### src/rtl/dtc_eval_driver.sv
// Valid/ready evaluation front-end for the dtc_* classifiers: registers a feature vector onto the
// classifier bus, captures the decision, emits a result stream. Stats built under DTC_DRV_STATS_EN.
module dtc_eval_driver #(
  parameter int unsigned FEAT_W = 7,
  parameter int unsigned CNT_W  = 16
) (
  input  logic              clk,
  input  logic              rst_n,
  input  logic              s_valid,
  output logic              s_ready,
  input  logic [FEAT_W-1:0] s_feat,
  input  logic              s_label,
  output logic [FEAT_W-1:0] cls_inp,
  input  logic              cls_outp,
  output logic              m_valid,
  input  logic              m_ready,
  output logic              m_pred,
  output logic              m_match,
  input  logic              clear,
  output logic [CNT_W-1:0]  total_cnt,
  output logic [CNT_W-1:0]  correct_cnt
);

  typedef enum logic [1:0] {IDLE, EVAL, OUT} state_t;

  state_t            state_q, state_d;
  logic [FEAT_W-1:0] cls_inp_q, cls_inp_d;
  logic              label_q, label_d;
  logic              m_valid_q, m_valid_d;
  logic              m_pred_q, m_pred_d;
  logic              m_match_q, m_match_d;
  logic              accept;
  logic              eval_fire;
  logic              cur_match;

  assign s_ready   = (state_q == IDLE) | ((state_q == OUT) & m_ready);
  assign accept    = s_valid & s_ready;
  assign eval_fire = (state_q == EVAL);
  assign cur_match = (cls_outp == label_q);

  always_comb begin
    state_d   = state_q;
    cls_inp_d = cls_inp_q;
    label_d   = label_q;
    m_valid_d = m_valid_q;
    m_pred_d  = m_pred_q;
    m_match_d = m_match_q;
    case (state_q)
      IDLE: if (accept) state_d = EVAL;
      EVAL: begin
        m_pred_d  = cls_outp;
        m_match_d = cur_match;
        m_valid_d = 1'b1;
        state_d   = OUT;
      end
      OUT: if (m_ready) begin
        m_valid_d = 1'b0;
        state_d   = accept ? EVAL : IDLE;
      end
      default: state_d = IDLE;
    endcase
    if (accept) begin
      cls_inp_d = s_feat;
      label_d   = s_label;
    end
  end

  always_ff @(posedge clk or negedge rst_n) begin
    if (!rst_n) begin
      state_q   <= IDLE;
      cls_inp_q <= '0;
      label_q   <= 1'b0;
      m_valid_q <= 1'b0;
      m_pred_q  <= 1'b0;
      m_match_q <= 1'b0;
    end else begin
      state_q   <= state_d;
      cls_inp_q <= cls_inp_d;
      label_q   <= label_d;
      m_valid_q <= m_valid_d;
      m_pred_q  <= m_pred_d;
      m_match_q <= m_match_d;
    end
  end

  assign cls_inp = cls_inp_q;
  assign m_valid = m_valid_q;
  assign m_pred  = m_pred_q;
  assign m_match = m_match_q;

`ifdef DTC_DRV_STATS_EN
  logic [CNT_W-1:0] total_q, total_d;
  logic [CNT_W-1:0] correct_q, correct_d;

  // clear has priority over a coincident EVAL increment; both counters saturate independently
  always_comb begin
    total_d   = total_q;
    correct_d = correct_q;
    if (clear) begin
      total_d   = '0;
      correct_d = '0;
    end else if (eval_fire) begin
      if (total_q != '1) total_d = total_q + CNT_W'(1);
      if (cur_match && (correct_q != '1)) correct_d = correct_q + CNT_W'(1);
    end
  end

  always_ff @(posedge clk or negedge rst_n) begin
    if (!rst_n) begin
      total_q   <= '0;
      correct_q <= '0;
    end else begin
      total_q   <= total_d;
      correct_q <= correct_d;
    end
  end

  assign total_cnt   = total_q;
  assign correct_cnt = correct_q;
`else
  logic unused_stats;
  assign unused_stats = clear ^ eval_fire;
  assign total_cnt    = '0;
  assign correct_cnt  = '0;
`endif

endmodule
### config.mk
export PLATFORM = asap7
export DESIGN_NAME = dtc_eval_driver
export DESIGN_NICKNAME = d
export VERILOG_FILES = /design/src/rtl/dtc_eval_driver.sv
export SDC_FILE = /design/constraint.sdc
export NUM_CORES = 1
export LEC_CHECK = 0
export ABC_AREA = 1
export BUFFER_PORTS_ARGS = -buffer_cell BUFx2_ASAP7_75t_R
export CAP_MARGIN = 20
export CORE_MARGIN = 1
export CORE_UTILIZATION = 45
export CORNER = BC
export CTS_BUF_LIST = BUFx4_ASAP7_75t_R
export CTS_CLUSTER_SIZE = 8
export DETAILED_ROUTE_END_ITERATION = 10
export HOLD_SLACK_MARGIN = 8.0
export PLACE_DENSITY = 0.93
export SYNTH_ARGS = -nofsm -noshare
export SYNTH_HDL_FRONTEND = slang
export SYNTH_SLANG_ARGS = --single-unit
### constraint.sdc
# times in ps, capacitances in fF
create_clock -name clk -period 140 [get_ports clk]
set_input_delay 28 -clock clk [delete_from_list [all_inputs] [get_ports clk]]
set_output_delay 28 -clock clk [all_outputs]
set_load 2 [all_outputs]
==> results of run 1 <==
==> layout make-up <==
cell class              instances  share of cell area (%)
well taps                      36                   6.679
inverters                      24                   6.957
flip-flops and latches         13                   31.35
repair buffers                 40                   19.11
tie cells                      45                   12.52
multi-input cells              29                   20.78
clock buffers                   4                   2.597
==> timing repair <==
action | in CTS | in global routing
pin swaps | 1 | 0
endpoints found under the hold margin | 23 | 0
gates resized for setup | 1 | 0
endpoints found under the setup margin | 1 | 1
hold buffers | 12 | 0
setup buffers | 5 | 0
==> logic make-up (layout without fill, tap and decap cells) <==
kind of cell           Yosys count  after routing  synth area share [%]
other                            2             45                0.7472
XOR/XNOR                         1              1                 1.370
AND/OR/NAND/NOR                  6              6                 4.981
flip-flops                      13             13                 42.09
AO/OA/AOI/OAI                   22             22                 21.54
buffers and inverters           56             68                 29.27
==> critical path, delay by kind of cell (launching register included) <==
family	cells	cell delay, ps
flops	1	47
compound gates	1	9
buf+inv	2	26
==> power breakdown <==
| group | total, mW | internal, mW | switching (mW) |
|---|---|---|---|
| clock | 0.113 | 0.0679 | 0.0452 |
| combinational | 0.244 | 0.105 | 0.139 |
| sequential | 0.202 | 0.180 | 0.0217 |
==> path summary, 6_finish.rpt <==
path,from,endpoint,slack (ps),cells past startpoint
worst max-delay path,state_q[1],s_ready,-7,3
worst min-delay path,m_ready,state_q[1],12,3
worst max register to register,state_q[1],cls_inp[1],5,4
worst min register to register,cls_inp[4],cls_inp[4],45,3
max in group asynchronous,rst_n,label_q,113,3
min in group asynchronous,rst_n,m_valid,17,3
==> metal layers <==
layer	track usage, %	wire (um)	vias up
M3	11.78	105	77
M2	9.272	62	417
M1	-	-	328
M5	3.498	21	0
M6	0	0	0
M4	4.174	37	28
M7	0	0	-
==> state kept, by name, summed over array words and instances, names as in the netlist <==
register / cells
cls_inp: 7
label_q: 1
m_match: 1
m_pred: 1
m_valid: 1
state_q: 2
==> through the flow <==
stage | total power [mW] | hold slack, ps | instances | utilization [%]
final | 0.5594 | 11.93 | 191 | 64.40
after global placement | 0.4214 | 32.41 | 170 | 57.29
after global routing | 0.5810 | 12.38 | 191 | 64.40
after floorplan | 0.3820 | 11.10 | 143 | -
after detailed placement | 0.4262 | 32.54 | 170 | 57.29
after CTS | 0.5612 | 11.73 | 191 | 64.40
==> cell usage in the layout (no fill, tap or decap), drive strengths merged <==
cell,Yosys,final
TIELO,1,32
AOI21,1,1
DFFASRHQN,13,13
OAI21,18,18
NAND2,6,6
INV,24,24
OA21,3,3
TIEHI,1,13
BUF,32,44
XOR2,1,1
==> reports/summary.log, run 1 <==
qor: run_status.outcome finished with violations
qor: run_status.failed_checks setup timing
qor: timing.final.min_clock_period 147.0 ps
qor: placed_design.place_congestion 0.4865
qor: layout.num-fill-cells 153
qor: yosys.synth_largest_area_cell DFFASRHQNx1_ASAP7_75t_R
qor: yosys.synth.most_common_cell BUFx2_ASAP7_75t_R
qor: yosys.netlist_area 11.71 um2
qor: cts.numCtsBuffers 3
qor: pwr.power.static_leakage 6.066 nW
qor: worst_setup_path.crit_arrival 119 ps
qor: yosys.synth_area_leaders DFFASRHQNx1_ASAP7_75t_R 42%, BUFx2_ASAP7_75t_R 20%, OAI21x1_ASAP7_75t_R 18%, INVx1_ASAP7_75t_R 7.8%, NAND2x1_ASAP7_75t_R 3.7%
qor: timing.fin_ws -7.020 ps
qor: placed_design.dp_slack 13.09 ps
qor: grt.globalRouteTotalUtil 5.810%
qor: layout.drive_above_1_share 33.55%
qor: layout.antenna_cells_inserted 0
qor: yosys.synthTopCellsByCount 32 x BUFx2_ASAP7_75t_R, 21 x INVx1_ASAP7_75t_R, 18 x OAI21x1_ASAP7_75t_R
qor: worst_setup_path.worstSetupPathType flop to output port
qor: timing.max-slew-margin-rel 77.15%
qor: yosys.yosys_warnings 1
qor: timing.finalSetupViolations 1
qor: yosys.distinct_cell_type_count_of_the_synthesized_netlist 12
qor: worst_setup_path.worst_path_largest_cell_delay 47 ps
qor: yosys.synth_top_cell_area_share 42.09%
qor: floorplanning.core 24.41 um2
qor: timing.final_max_slew_viol_count 0
qor: worst_setup_path.critical_path_peak_fanout 2
qor: timing.timing.setup.tns -7.020 ps
qor: detailed_routing.routed_wire_length_per_instance 1.188 um
qor: detailed_routing.drt.antenna.violating_nets 0
qor: cts.htree_num_levels 1
qor: detailed_routing.violation_count_after_the_first_detailed_route_iteration 2
qor: yosys.synthFlopType DFFASRHQNx1_ASAP7_75t_R
qor: floorplanning.initial_utilization 47.97%
qor: layout.flow.area_growth_from_synthesis 34.24%
qor: pwr.cell_area_power_density 35590 nW/um2
qor: hold_path.worstHoldPathType input port to flop
qor: floorplanning.design.die.area 50.41 um2
qor: layout.final_area 15.72 um2
qor: grt.grt.overflow.total 0
qor: timing.timing.clock.skew 1.333 ps
qor: flow_run.maxCapViolations 0
qor: grt.grt_pass1_vias 900
qor: layout.area_of_combinational_cells_with_multiple_inputs 3.266 um2
qor: detailed_routing.vias_per_cell 4.450
qor: yosys.syn-instance-count 100
qor: floorplanning.io-pin-count 57
qor: cts.ctsLongestPathBuffers 2
qor: placed_design.detailedPlacementHpwl 177 um
qor: timing.grt_setup_unrepaired true
qor: timing.finalHoldViolations 0
qor: yosys.synth.ff_latch_count 13
qor: worst_setup_path.slowest_stage DFFASRHQNx1_ASAP7_75t_R
qor: placed_design.buffer_ports.inserted 23
qor: pwr.peakVddDrop 0.01269 V
qor: layout.register_area 4.928 um2
qor: cts.cts_root_buffer BUFx4_ASAP7_75t_R
qor: placed_design.placed_area 13.98 um2
qor: detailed_routing.drtPass1Iterations 2
qor: detailed_routing.routed_wirelength 227 um
qor: detailed_routing.drc_markers 0
qor: cts.clock_transition_time_at_the_flip_flop_clock_pins_of_the_worst_setup_and_hold_paths 13 ps
qor: cts.worst_skew_pair.late_latency 36 ps
qor: grt.grt_pass1_wl 374 um
qor: worst_setup_path.cp.required 112 ps
qor: layout.fin_nets 170
qor: detailed_routing.via_count 850
qor: grt.grt_max_degree 14
qor: timing.period_share 105.0%
qor: worst_setup_path.critical_path.startpoint_type flop
qor: timing.max_freq 6802 MHz
qor: worst_setup_path.cp_cell_sequence INVx2 > AOI21x1 > BUFx3
qor: yosys.ys_async_sr_fraction 100.0%
qor: yosys.syn_avg_cell_area 0.1171 um2
qor: cts.clock_tree_from_tritoncts built
qor: floorplanning.die-width 7.100 um
qor: timing.slew_at_the_pin_with_the_worst_max_slew_slack 73.11 ps
qor: worst_setup_path.setup.worst_path.end_class output port
qor: floorplanning.die_height 7.100 um
qor: cts.clock_sink_count 13
qor: floorplanning.placementRows 18
qor: yosys.yosysSeqAreaShare 42.09%
No activity file was read; power rests on OpenSTA's default activity.
==> inputs of run 2 (changes only) <==
--- a/config.mk
+++ b/config.mk
@@ -16,6 +16,7 @@
 export DETAILED_ROUTE_END_ITERATION = 10
 export HOLD_SLACK_MARGIN = 8.0
 export PLACE_DENSITY = 0.93
+export SKIP_CTS_REPAIR_TIMING = 1
 export SYNTH_ARGS = -nofsm -noshare
 export SYNTH_HDL_FRONTEND = slang
 export SYNTH_SLANG_ARGS = --single-unit
==> run 2 against run 1 <==
  * Maximum frequency shrank 3.9%
  * Routed wire length shrank 4.4%
  * Worst hold slack is essentially flat
  * The run still ends with setup timing unresolved
  * Via count shrank 1.6%
  * Largest cell class unchanged
  * Cell count shrank 0.52%
  * Critical endpoint unchanged
  * Critical path depth is the same
  * First-iteration DRC count shrank 50%
  * Global-route usage shrank 0.67 points
  * Flip-flop and latch count is the same
  * Power shrank 0.48%
==> reports/summary.log, run 2 (synthesis results as in run 1) <==
qor: placed_design.buffer_ports.inserted 23
qor: placed_design.placed_area 13.98 um2
qor: timing.final.min_clock_period 153.0 ps
qor: pwr.power_switching_share 36.93%
qor: worst_setup_path.worstPathBufferInverterCount 2
qor: detailed_routing.routed_wirelength 217 um
qor: placed_design.dp_slack 13.09 ps
qor: cts.cts_root_buffer BUFx4_ASAP7_75t_R
qor: layout.flow.area_growth_from_synthesis 33.99%
qor: floorplanning.placementRows 18
qor: pwr.internal_power_of_the_cells 0.3511 mW
qor: timing.grt_setup_unrepaired true
qor: layout.antenna_cells_inserted 0
qor: detailed_routing.via_count 836
qor: pwr.power_frac_seq 36.4%
qor: grt.grt_pass1_wl 330 um
qor: floorplanning.core 24.41 um2
qor: floorplanning.die_height 7.100 um
qor: timing.finalSetupViolations 1
qor: timing.finalHoldViolations 0
qor: detailed_routing.drc_markers 0
qor: flow_run.maxCapViolations 0
qor: placed_design.place_congestion 0.4865
qor: timing.max-slew-margin-rel 77.48%
qor: grt.grt_max_degree 14
qor: placed_design.detailedPlacementHpwl 177 um
qor: worst_setup_path.setup.worst_path.end_class output port
qor: timing.timing.clock.skew 1.303 ps
qor: worst_setup_path.crit_arrival 125 ps
qor: pwr.power.clock.fraction 20.3%
qor: run_status.outcome finished with violations
qor: pwr.power.static_leakage 6.080 nW
qor: worst_setup_path.critical_path_peak_fanout 3
qor: cts.clock_tree_from_tritoncts built
qor: layout.final_common_cell BUFx2_ASAP7_75t_R
qor: grt.grt.overflow.total 0
qor: layout.drive_above_1_share 33.77%
qor: pwr.peakVddDrop 0.01342 V
qor: layout.post_layout_util 64.28%
qor: cts.clock_transition_time_at_the_flip_flop_clock_pins_of_the_worst_setup_and_hold_paths 13 ps
qor: detailed_routing.drtPass1Iterations 2
qor: run_status.failed_checks setup timing
qor: layout.layout_common_cells 34 x BUFx2_ASAP7_75t_R, 32 x TIELOx1_ASAP7_75t_R, 21 x INVx1_ASAP7_75t_R, 18 x OAI21x1_ASAP7_75t_R
qor: timing.final_max_slew_viol_count 0
qor: grt.globalRouteTotalUtil 5.139%
qor: timing.slew_at_the_pin_with_the_worst_max_slew_slack 72.07 ps
qor: detailed_routing.violation_count_after_the_first_detailed_route_iteration 1
qor: pwr.fin_total_pwr 0.5567 mW
qor: worst_setup_path.critical_path.startpoint_type flop
qor: timing.fin_ws -13.04 ps
qor: layout.final_cells 190
qor: cts.htree_num_levels 1
qor: floorplanning.design.die.area 50.41 um2
qor: floorplanning.die-width 7.100 um
qor: floorplanning.io-pin-count 57
qor: floorplanning.initial_utilization 47.97%
qor: cts.clock_sink_count 13
qor: worst_setup_path.worstSetupPathType flop to output port
qor: grt.grt_pass1_vias 810
qor: cts.numCtsBuffers 3
qor: worst_setup_path.cp_cell_sequence INVx2 > AOI21x1 > BUFx3
qor: detailed_routing.vias_per_cell 4.400
qor: detailed_routing.routed_wire_length_per_instance 1.142 um
qor: layout.fin_nets 169
qor: hold_path.worstHoldPathType input port to flop
qor: detailed_routing.drt.antenna.violating_nets 0
qor: layout.num-fill-cells 158
qor: pwr.cell_area_power_density 35490 nW/um2
qor: pwr.power.share.combinational 43.3%
qor: layout.largest_reg_flops 7
qor: layout.final_area 15.69 um2
qor: worst_setup_path.critical_path.top_delay_family flip-flops
qor: pwr.total_switching_power 0.2056 mW
qor: timing.max_freq 6534 MHz
qor: cts.worst_skew_pair.late_latency 36 ps
qor: cts.ctsLongestPathBuffers 2
qor: worst_setup_path.slowest_stage DFFASRHQNx1_ASAP7_75t_R
qor: placed_design.placed_cells 170
qor: worst_setup_path.worst_path_largest_cell_delay 51 ps
qor: worst_setup_path.cp.required 112 ps
qor: timing.period_share 109.3%
==> run 2: cell types whose count changed in the layout (fill, tap and decap cells not counted) <==
cell | before | now
NAND2x1_ASAP7_75t_R | 5 | 4
NAND2x2_ASAP7_75t_R | 1 | 2
BUFx3_ASAP7_75t_R | 6 | 5
==> run 2: worst min-delay path: cells and delay by family <==
kind	cells	cell delay [ps]
buf+inv	2	25
compound gates	1	7
==> run 2: routing by layer <==
layer  part of all wire, %  global-route usage (%)  vias up  wire length (um)
M7                       0                       0        -                 0
M6                       0                       0        0                 0
M5                     8.8                   3.242        0                19
M4                      16                   3.589       28                34
M3                      45                   9.436       73                98
M2                      29                   9.349      409                64
M1                       -                       -      326                 -
==> run 2: path summary, 6_finish.rpt <==
kind	end	start	cells after the start	slack, ps
max	s_ready	state_q[0]	3	-13
min	state_q[1]	m_ready	3	12
max reg2reg	cls_inp[1]	state_q[1]	4	5
min reg2reg	cls_inp[4]	cls_inp[4]	3	45
max in group asynchronous	cls_inp[2]	rst_n	3	113
min in group asynchronous	m_valid	rst_n	3	17
==> run 2: layout make-up <==
| class | count | area, um2 | area share, % |
|---|---|---|---|
| sequential | 13 | 4.928 | 31.41 |
| multi-input combinational | 29 | 3.324 | 21.19 |
| timing repair buffer | 39 | 2.916 | 18.59 |
| tie | 45 | 1.968 | 12.55 |
| inverter | 24 | 1.094 | 6.970 |
| tap | 36 | 1.050 | 6.691 |
| clock buffer | 4 | 0.4082 | 2.602 |
==> run 2: through the flow <==
stage          setup TNS, ps  hold WS [ps]
6_report              -13.04         11.90
5_1_grt               -16.73         12.38
4_1_cts               -24.12        -5.715
3_5_place_dp               0         32.54
3_3_place_gp               0         32.41
2_1_floorplan              0         11.10
==> run 2: power by group through the flow <==
stage	clock network [mW]	registers, mW	logic [mW]
4_1_cts	0.114	0.205	0.219
6_report	0.113	0.203	0.241
5_1_grt	0.119	0.205	0.255
2_1_floorplan	0	0.205	0.177
3_5_place_dp	0	0.208	0.219
3_3_place_gp	0	0.207	0.215
==> inputs of run 3 (changes only) <==
--- a/config.mk
+++ b/config.mk
@@ -16,6 +16,7 @@
 export DETAILED_ROUTE_END_ITERATION = 10
 export HOLD_SLACK_MARGIN = 8.0
 export PLACE_DENSITY = 0.93
+export SETUP_SLACK_MARGIN = 40.0
 export SKIP_CTS_REPAIR_TIMING = 1
 export SYNTH_ARGS = -nofsm -noshare
 export SYNTH_HDL_FRONTEND = slang
==> run 3 against run 2 <==
  * The flow still finishes with violations (setup timing)
  * Non-clock buffer count grew 11
  * Worst setup slack gained 2.8 ps
  * Clock power shrank 9.7%
  * Count of clock-buffer cells in the layout shrank 1
  * Cell count grew 6.3%
  * Flip-flop and latch count is the same
  * First-iteration DRC count grew 100%
  * Sequential power is essentially flat
  * Power grew 13%
  * Maximum frequency grew 1.8%
==> reports/summary.log, run 3 (synthesis results as in run 1) <==
qor: worst_setup_path.setup.worst_path.end_class output port
qor: timing.timing.clock.skew 1.676 ps
qor: layout.final_cells 202
qor: run_status.outcome finished with violations
qor: floorplanning.die-width 7.100 um
qor: hold_path.hold_path_depth 3
qor: worst_setup_path.slowest_stage DFFASRHQNx1_ASAP7_75t_R
qor: layout.largest_reg_flops 7
qor: timing.final_max_slew_viol_count 0
qor: pwr.fin_total_pwr 0.6298 mW
qor: worst_setup_path.worstSetupPathType flop to output port
qor: pwr.peakVddDrop 0.01259 V
qor: layout.num-fill-cells 137
qor: placed_design.place_congestion 0.5107
qor: detailed_routing.drtPass1Iterations 3
qor: layout.flow.area_growth_from_synthesis 45.70%
qor: pwr.cell_area_power_density 36920 nW/um2
qor: timing.max_freq 6655 MHz
qor: worst_setup_path.cp_cell_sequence INVx2 > AOI21x1 > BUFx3
qor: layout.layout_common_cells 32 x TIELOx1_ASAP7_75t_R, 25 x BUFx3_ASAP7_75t_R, 24 x BUFx2_ASAP7_75t_R, 18 x OAI21x1_ASAP7_75t_R, 14 x INVx1_ASAP7_75t_R
qor: timing.finalSetupViolations 1
qor: grt.grt_max_degree 14
qor: timing.finalHoldViolations 0
qor: worst_setup_path.critical_path_peak_fanout 3
qor: timing.max-slew-margin-rel 77.14%
qor: detailed_routing.routed_wire_length_per_instance 1.257 um
qor: grt.globalRouteTotalUtil 5.443%
qor: floorplanning.placementRows 18
qor: cts.htree_num_levels 1
qor: detailed_routing.drt.antenna.violating_nets 0
qor: cts.clock_tree_from_tritoncts built
qor: timing.slew_at_the_pin_with_the_worst_max_slew_slack 73.16 ps
qor: layout.fin_nets 181
qor: pwr.power.static_leakage 7.323 nW
qor: layout.antenna_cells_inserted 0
qor: worst_setup_path.ff2ff_setup_slack 12 ps
qor: grt.grt_pass1_vias 842
qor: worst_setup_path.worst_path_largest_cell_delay 50 ps
qor: timing.period_share 107.3%
qor: worst_setup_path.crit_arrival 122 ps
qor: worst_setup_path.critical_path.startpoint_type flop
qor: layout.post_layout_util 69.89%
qor: run_status.failed_checks setup timing
qor: grt.grt_pass1_wl 347 um
qor: detailed_routing.via_count 913
qor: cts.clock_sink_count 13
qor: layout.drive_above_1_share 42.77%
qor: layout.final_common_cell TIELOx1_ASAP7_75t_R
qor: floorplanning.core 24.41 um2
qor: detailed_routing.drc_markers 0
qor: floorplanning.design.die.area 50.41 um2
qor: timing.final.min_clock_period 150.3 ps
qor: cts.ctsLongestPathBuffers 2
qor: hold_path.worstHoldPathType input port to flop
qor: cts.worst_skew_pair.late_latency 37 ps
qor: cts.numCtsBuffers 3
qor: worst_setup_path.cp.required 112 ps
qor: timing.grt_setup_unrepaired true
qor: placed_design.detailedPlacementHpwl 185.2 um
qor: floorplanning.initial_utilization 47.97%
qor: flow_run.maxCapViolations 0
qor: cts.cts_root_buffer BUFx4_ASAP7_75t_R
qor: floorplanning.die_height 7.100 um
qor: detailed_routing.routed_wirelength 254 um
qor: grt.grt.overflow.total 0
qor: cts.clock_transition_time_at_the_flip_flop_clock_pins_of_the_worst_setup_and_hold_paths 14 ps
qor: timing.fin_ws -10.27 ps
qor: detailed_routing.violation_count_after_the_first_detailed_route_iteration 2
qor: floorplanning.io-pin-count 57
qor: placed_design.placed_cells 170
qor: placed_design.buffer_ports.inserted 23
qor: worst_setup_path.reg2regPathDepth 5
qor: detailed_routing.vias_per_cell 4.520
==> run 3: metrics by stage <==
| stage | setup TNS, ps | hold WS [ps] | worst slack (ps) | area (um2) |
|---|---|---|---|---|
| global placement | 0 | 32.42 | 15.96 | 13.98 |
| CTS | -23.14 | -6.215 | -23.14 | 14.35 |
| detailed placement | 0 | 32.53 | 12.95 | 13.98 |
| finish | -10.27 | 12.17 | -10.27 | 17.06 |
| global route | -14.36 | 11.56 | -14.36 | 17.06 |
| floorplan | 0 | 11.10 | 17.91 | 13.59 |
==> run 3: critical path, delay by kind of cell (launching register included) <==
kind                   cells  cell delay, ps
AOI/OAI and AO/OA          1               9
buffers and inverters      2              26
DFF                        1              50
==> run 3: area by class of cell <==
type                            count  area (um2)  share of cell area [%]
Clock inverter                      1     0.05832                  0.3419
Tap cell                           36       1.050                   6.154
Tie cell                           45       1.968                   11.54
Sequential cell                    13       4.928                   28.89
Clock buffer                        3      0.3062                   1.795
Inverter                           24       1.196                   7.009
Multi-Input combinational cell     30       3.470                   20.34
Timing Repair Buffer               50       4.082                   23.93
==> run 3: worst paths after layout <==
kind                            startpoint          to
worst max-delay path            state_q[1]     s_ready
worst min-delay path               m_ready  state_q[1]
min in group asynchronous            rst_n     m_valid
max in group asynchronous            rst_n  cls_inp[1]
worst min register to register  cls_inp[2]  cls_inp[2]
worst max register to register  state_q[1]  cls_inp[1]
==> run 3: metal layers <==
layer	global-route usage, %	routed length (um)	part of all wire (%)
M2	9.404	73	29
M3	10.20	124	49
M4	3.422	30	12
M5	4.096	26	10
M6	0	0	0
M7	0	0	0
==> run 3: power breakdown <==
part | switching, mW | internal [mW] | leakage [nW] | total [mW]
Clock | 0.0487 | 0.0535 | 0.261 | 0.102
Sequential | 0.0246 | 0.180 | 1.51 | 0.205
Combinational | 0.160 | 0.163 | 5.55 | 0.323
